[config.mk]
export PLATFORM = asap7
export DESIGN_NAME = uart_recv
export DESIGN_NICKNAME = d
export VERILOG_FILES = /design/src/rtl/uart_recv.sv
export SDC_FILE = /design/constraint.sdc
export NUM_CORES = 1
export LEC_CHECK = 0
export ABC_AREA = 1
export BUFFER_PORTS_ARGS = -buffer_cell BUFx2_ASAP7_75t_R
export CORE_ASPECT_RATIO = 0.6
export CORE_UTILIZATION = 38
export CORNER = BC
export DETAILED_ROUTE_END_ITERATION = 10
export SLEW_MARGIN = 20
export SYNTH_ARGS = -nofsm -noshare
export SYNTH_HDL_FRONTEND = slang
export SYNTH_SLANG_ARGS = --single-unit
[constraint.sdc]
# times in ps, capacitances in fF
create_clock -name CLK -period 236 [get_ports CLK]
set_input_delay 0 -clock CLK [delete_from_list [all_inputs] [get_ports CLK]]
set_output_delay 0 -clock CLK [all_outputs]
set_load 1 [all_outputs]
[src/rtl/uart_recv.sv]
// 8N1 UART receiver: 2-flop RXD synchronizer, start-bit validation at mid-bit, data/stop sampled at bit centres.
// DATA_READY/FRAME_ERR pulse CLKS_PER_BIT/2 + 9*CLKS_PER_BIT + 3 cycles after the start edge; no backpressure.
module uart_recv #(
    parameter int CLKS_PER_BIT = 868
) (
    input  logic       CLK,
    input  logic       RST,
    input  logic       RXD,
    output logic [7:0] DATA,
    output logic       DATA_READY,
    output logic       FRAME_ERR,
    output logic       IDLE
);

    localparam int CW = (CLKS_PER_BIT > 1) ? $clog2(CLKS_PER_BIT) : 1;
    localparam logic [CW-1:0] HALF_M1 = CW'(CLKS_PER_BIT / 2 - 1);
    localparam logic [CW-1:0] FULL_M1 = CW'(CLKS_PER_BIT - 1);

    typedef enum logic [2:0] {
        S_IDLE,
        S_START,
        S_DATA,
        S_STOP,
        S_BREAK
    } state_t;

    state_t        state_q;
    logic [CW-1:0] cnt_q;
    logic [2:0]    idx_q;
    logic [7:0]    shift_q;
    logic [7:0]    data_q;
    logic          rdy_q;
    logic          ferr_q;
    logic          meta_q;
    logic          rx_q;

    // Both stages reset to the idle-high line level so reset never looks like a start bit.
    always_ff @(posedge CLK) begin
        if (RST) begin
            meta_q <= 1'b1;
            rx_q   <= 1'b1;
        end else begin
            meta_q <= RXD;
            rx_q   <= meta_q;
        end
    end

    always_ff @(posedge CLK) begin
        if (RST) begin
            state_q <= S_IDLE;
            cnt_q   <= '0;
            idx_q   <= '0;
            shift_q <= '0;
            data_q  <= '0;
            rdy_q   <= 1'b0;
            ferr_q  <= 1'b0;
        end else begin
            rdy_q  <= 1'b0;
            ferr_q <= 1'b0;
            case (state_q)
                S_IDLE: begin
                    cnt_q <= '0;
                    if (!rx_q) begin
                        state_q <= S_START;
                    end
                end
                S_START: begin
                    if (cnt_q == HALF_M1) begin
                        cnt_q   <= '0;
                        idx_q   <= '0;
                        state_q <= rx_q ? S_IDLE : S_DATA;
                    end else begin
                        cnt_q <= cnt_q + CW'(1);
                    end
                end
                S_DATA: begin
                    if (cnt_q == FULL_M1) begin
                        cnt_q          <= '0;
                        shift_q[idx_q] <= rx_q;
                        idx_q          <= idx_q + 3'd1;
                        if (idx_q == 3'd7) begin
                            state_q <= S_STOP;
                        end
                    end else begin
                        cnt_q <= cnt_q + CW'(1);
                    end
                end
                S_STOP: begin
                    if (cnt_q == FULL_M1) begin
                        cnt_q <= '0;
                        if (rx_q) begin
                            data_q  <= shift_q;
                            rdy_q   <= 1'b1;
                            state_q <= S_IDLE;
                        end else begin
                            ferr_q  <= 1'b1;
                            state_q <= S_BREAK;
                        end
                    end else begin
                        cnt_q <= cnt_q + CW'(1);
                    end
                end
                S_BREAK: begin
                    // A held-low line must return high before another start bit is accepted.
                    cnt_q <= '0;
                    if (rx_q) begin
                        state_q <= S_IDLE;
                    end
                end
                default: begin
                    cnt_q   <= '0;
                    state_q <= S_IDLE;
                end
            endcase
        end
    end

    assign DATA       = data_q;
    assign DATA_READY = rdy_q;
    assign FRAME_ERR  = ferr_q;
    assign IDLE       = (state_q == S_IDLE);

endmodule

==> metrics <==
Nets 255; Worst Setup Start Kind register; CTS resizes 0; clock latency on the worst-skew pair 41 ps; CTS root buf BUFx4; n_diodes 0; net count after synthesis 228; Pwr Total 631 uW; Yosys warnings 1; hold_buf cts 6; Core Footprint 72.8 um2; DRC viols 0; Yosys reg bits 36; largest net degree at the start of global routing 13; reg2reg path depth 6; share of cells above drive strength 1 23.7%; Vias 1,752; Final Cycle Share 84.2%; CP top delay family simple AND/OR/NAND/NOR gates; Crit path arrival time 231 ps; Routed M4 length 34 um; Switching Fraction 33.4%; status complete, no violations; Num CTS Buffers 5; Post-DP HPWL 360 um; Sequential Power Share 40.4%; Comb power frac 28.6%; number of post-CTS setup repair buffers 0; CP Max Fanout 7; fmax 5030 MHz; drt pass-1 iters 3; CTS Sinks 36; Net Sw Power 211 uW; Setup CP Type register to register; Starting Density 39.9%; FF-to-FF End idx_q[1]; Worst Setup EP idx_q[1]; DR vias/cell 5.82; most common cell after layout, fill and taps aside DFFHQNx1; Setup Viol. Count Final 0; CTS tree built; 1st-iter DRT viols 34; clock skew 1.96 ps; M2 wire length 255 um; Critical-path top delay cell DFFHQNx1; Power Dens Cells 19,100 nW/um2; CP cell instances NOR2x2 -> NAND3x2 -> NOR3x1 -> INVx1 -> NAND3x1 -> AOI21x1; commonest non-fill, non-tap cells in the layout 36 x DFFHQNx1, 34 x INVx1, 29 x NOR2x1; Leak Pwr 0.0194 uW; synthesized area 29.0 um2; sequential element share of the synthesized area 36.1%; first-pass GRT wire length 759 um; worst hold path type primary input to register; FF-to-FF setup slack 37 ps; internal power 420 uW; Global Route Usage Sum 5.18%; CTS clk-pin slew, worst paths 17 ps; Fin Setup TNS 0 ps; mean routed wirelength per cell 1.51 um; Die Height 8.77 um; max_cap viols 0; routed wire length 456 um; Port Buf Inserts 13; RSZ-0062 raised after global routing false; final hold vios 0; Row Count 24; instance count on the critical path 6; M3 wire length 158 um; synthesized instance count 225; distinct cell type count after synthesis 27; IO Count 14; reg2reg start cnt_q[0]; post-layout min period 199 ps; Critical Path Start cnt_q[0]; Worst Path Buf+Inv 1; Worst Hold Launch RXD; CP peak stage delay 53 ps; Slew Limit Headroom 80.8%; H-tree depth 2; Fillers 371; Worst VDD drop 7.07 mV; Final Slew Violations 0; Placer Congestion 0.558; Die X 13.3 um; worst-margin pin slew 61.5 ps; Clk pwr share 31.0%; CP Data Required Time 268 ps; Die ar. 117 um2; CP endpoint kind register; clock buffer depth 2; Layout area overhead 13.6%; remaining antenna violation count 0; remaining global-route overflow 0; vias in the first global route 1,572; mean area per synthesized cell 0.129 um2
==> stage by stage <==
| step | setup slack (ps) | hold WS [ps] | area [um2] | utilization (%) | instances |
|---|---|---|---|---|---|
| floorplan | 40.9 | 4.55 | 29.0 | - | 225 |
| global placement | 35.7 | 16.1 | 31.5 | 43.2 | 287 |
| detailed placement | 37.6 | 16.1 | 31.5 | 43.2 | 287 |
| CTS | 38.0 | 5.61 | 33.0 | 45.3 | 301 |
| global route | 29.6 | 5.18 | 33.0 | 45.3 | 301 |
| finish | 37.4 | 6.41 | 33.0 | 45.3 | 301 |
==> logic make-up after synthesis <==
kind of cell	count (synthesis)	synth area share [%]
buf+inv	39	6.58
compound gates	48	18.5
xor+xnor	6	3.31
simple gates	96	35.5
flops	36	36.1
==> state kept, by name, indices dropped and copies added (netlist names) <==
signal and count:
FRAME_ERR 1, rx_q 1, cnt_q 10, idx_q 3
meta_q 1, shift_q 8, state_q 3, DATA 8
DATA_READY 1
==> cell usage after synthesis, drive strengths merged <==
library cell	instances	share of area, %
NOR3	4	2.2
AOI21	21	8.4
OA21	2	0.70
AOI211	1	0.60
DFFHQN	36	36
AND4	3	1.2
OR3	1	0.30
AND3	11	3.3
XOR2	5	2.8
NAND2	18	5.8
NOR2	32	10
XNOR2	1	0.55
AO21	9	2.7
OAI21	15	6.0
AND2	10	3.0
AND5	1	0.40
NAND3	15	8.7
INV	36	5.7
BUF	3	0.90
OR2	1	0.30
==> worst min path at each step <==
stage             end  cells after the start  slack, ps
6_report       meta_q                      5          6
3_3_place_gp   meta_q                      2         16
5_1_grt        meta_q                      5          5
3_5_place_dp   meta_q                      2         16
4_1_cts        meta_q                      5          6
2_1_floorplan  meta_q                      1          5
==> worst min-delay path: cells and delay by family <==
kind	cells	cell delay, ps
buffers and inverters	4	46
and+or+nand+nor	1	14
==> area by class of cell <==
cell class | count | area [um2] | area share (%)
clock inverters | 1 | 0.102 | 0.309
well taps | 48 | 1.40 | 4.24
multi-input cells | 150 | 16.6 | 50.4
repair buffers | 23 | 1.74 | 5.26
flip-flops and latches | 36 | 10.5 | 31.8
clock buffers | 7 | 0.977 | 2.96
inverters | 36 | 1.65 | 4.99
==> routing by layer <==
layer,GRT usage [%],vias up,part of all wire (%)
M1,-,777,-
M2,15.0,908,56
M3,7.08,56,35
M4,2.04,11,7.5
M5,1.42,0,1.8
M6,0,0,0
M7,0,-,0
==> power by group through the flow <==
stage / combinational, uW / sequential [uW] / clock (uW)
4_1_cts: 181 / 255 / 199
2_1_floorplan: 157 / 264 / 0
5_1_grt: 190 / 256 / 207
3_5_place_dp: 179 / 264 / 0
6_report: 180 / 255 / 196
3_3_place_gp: 179 / 264 / 0
(Power assumes the default switching activity.)
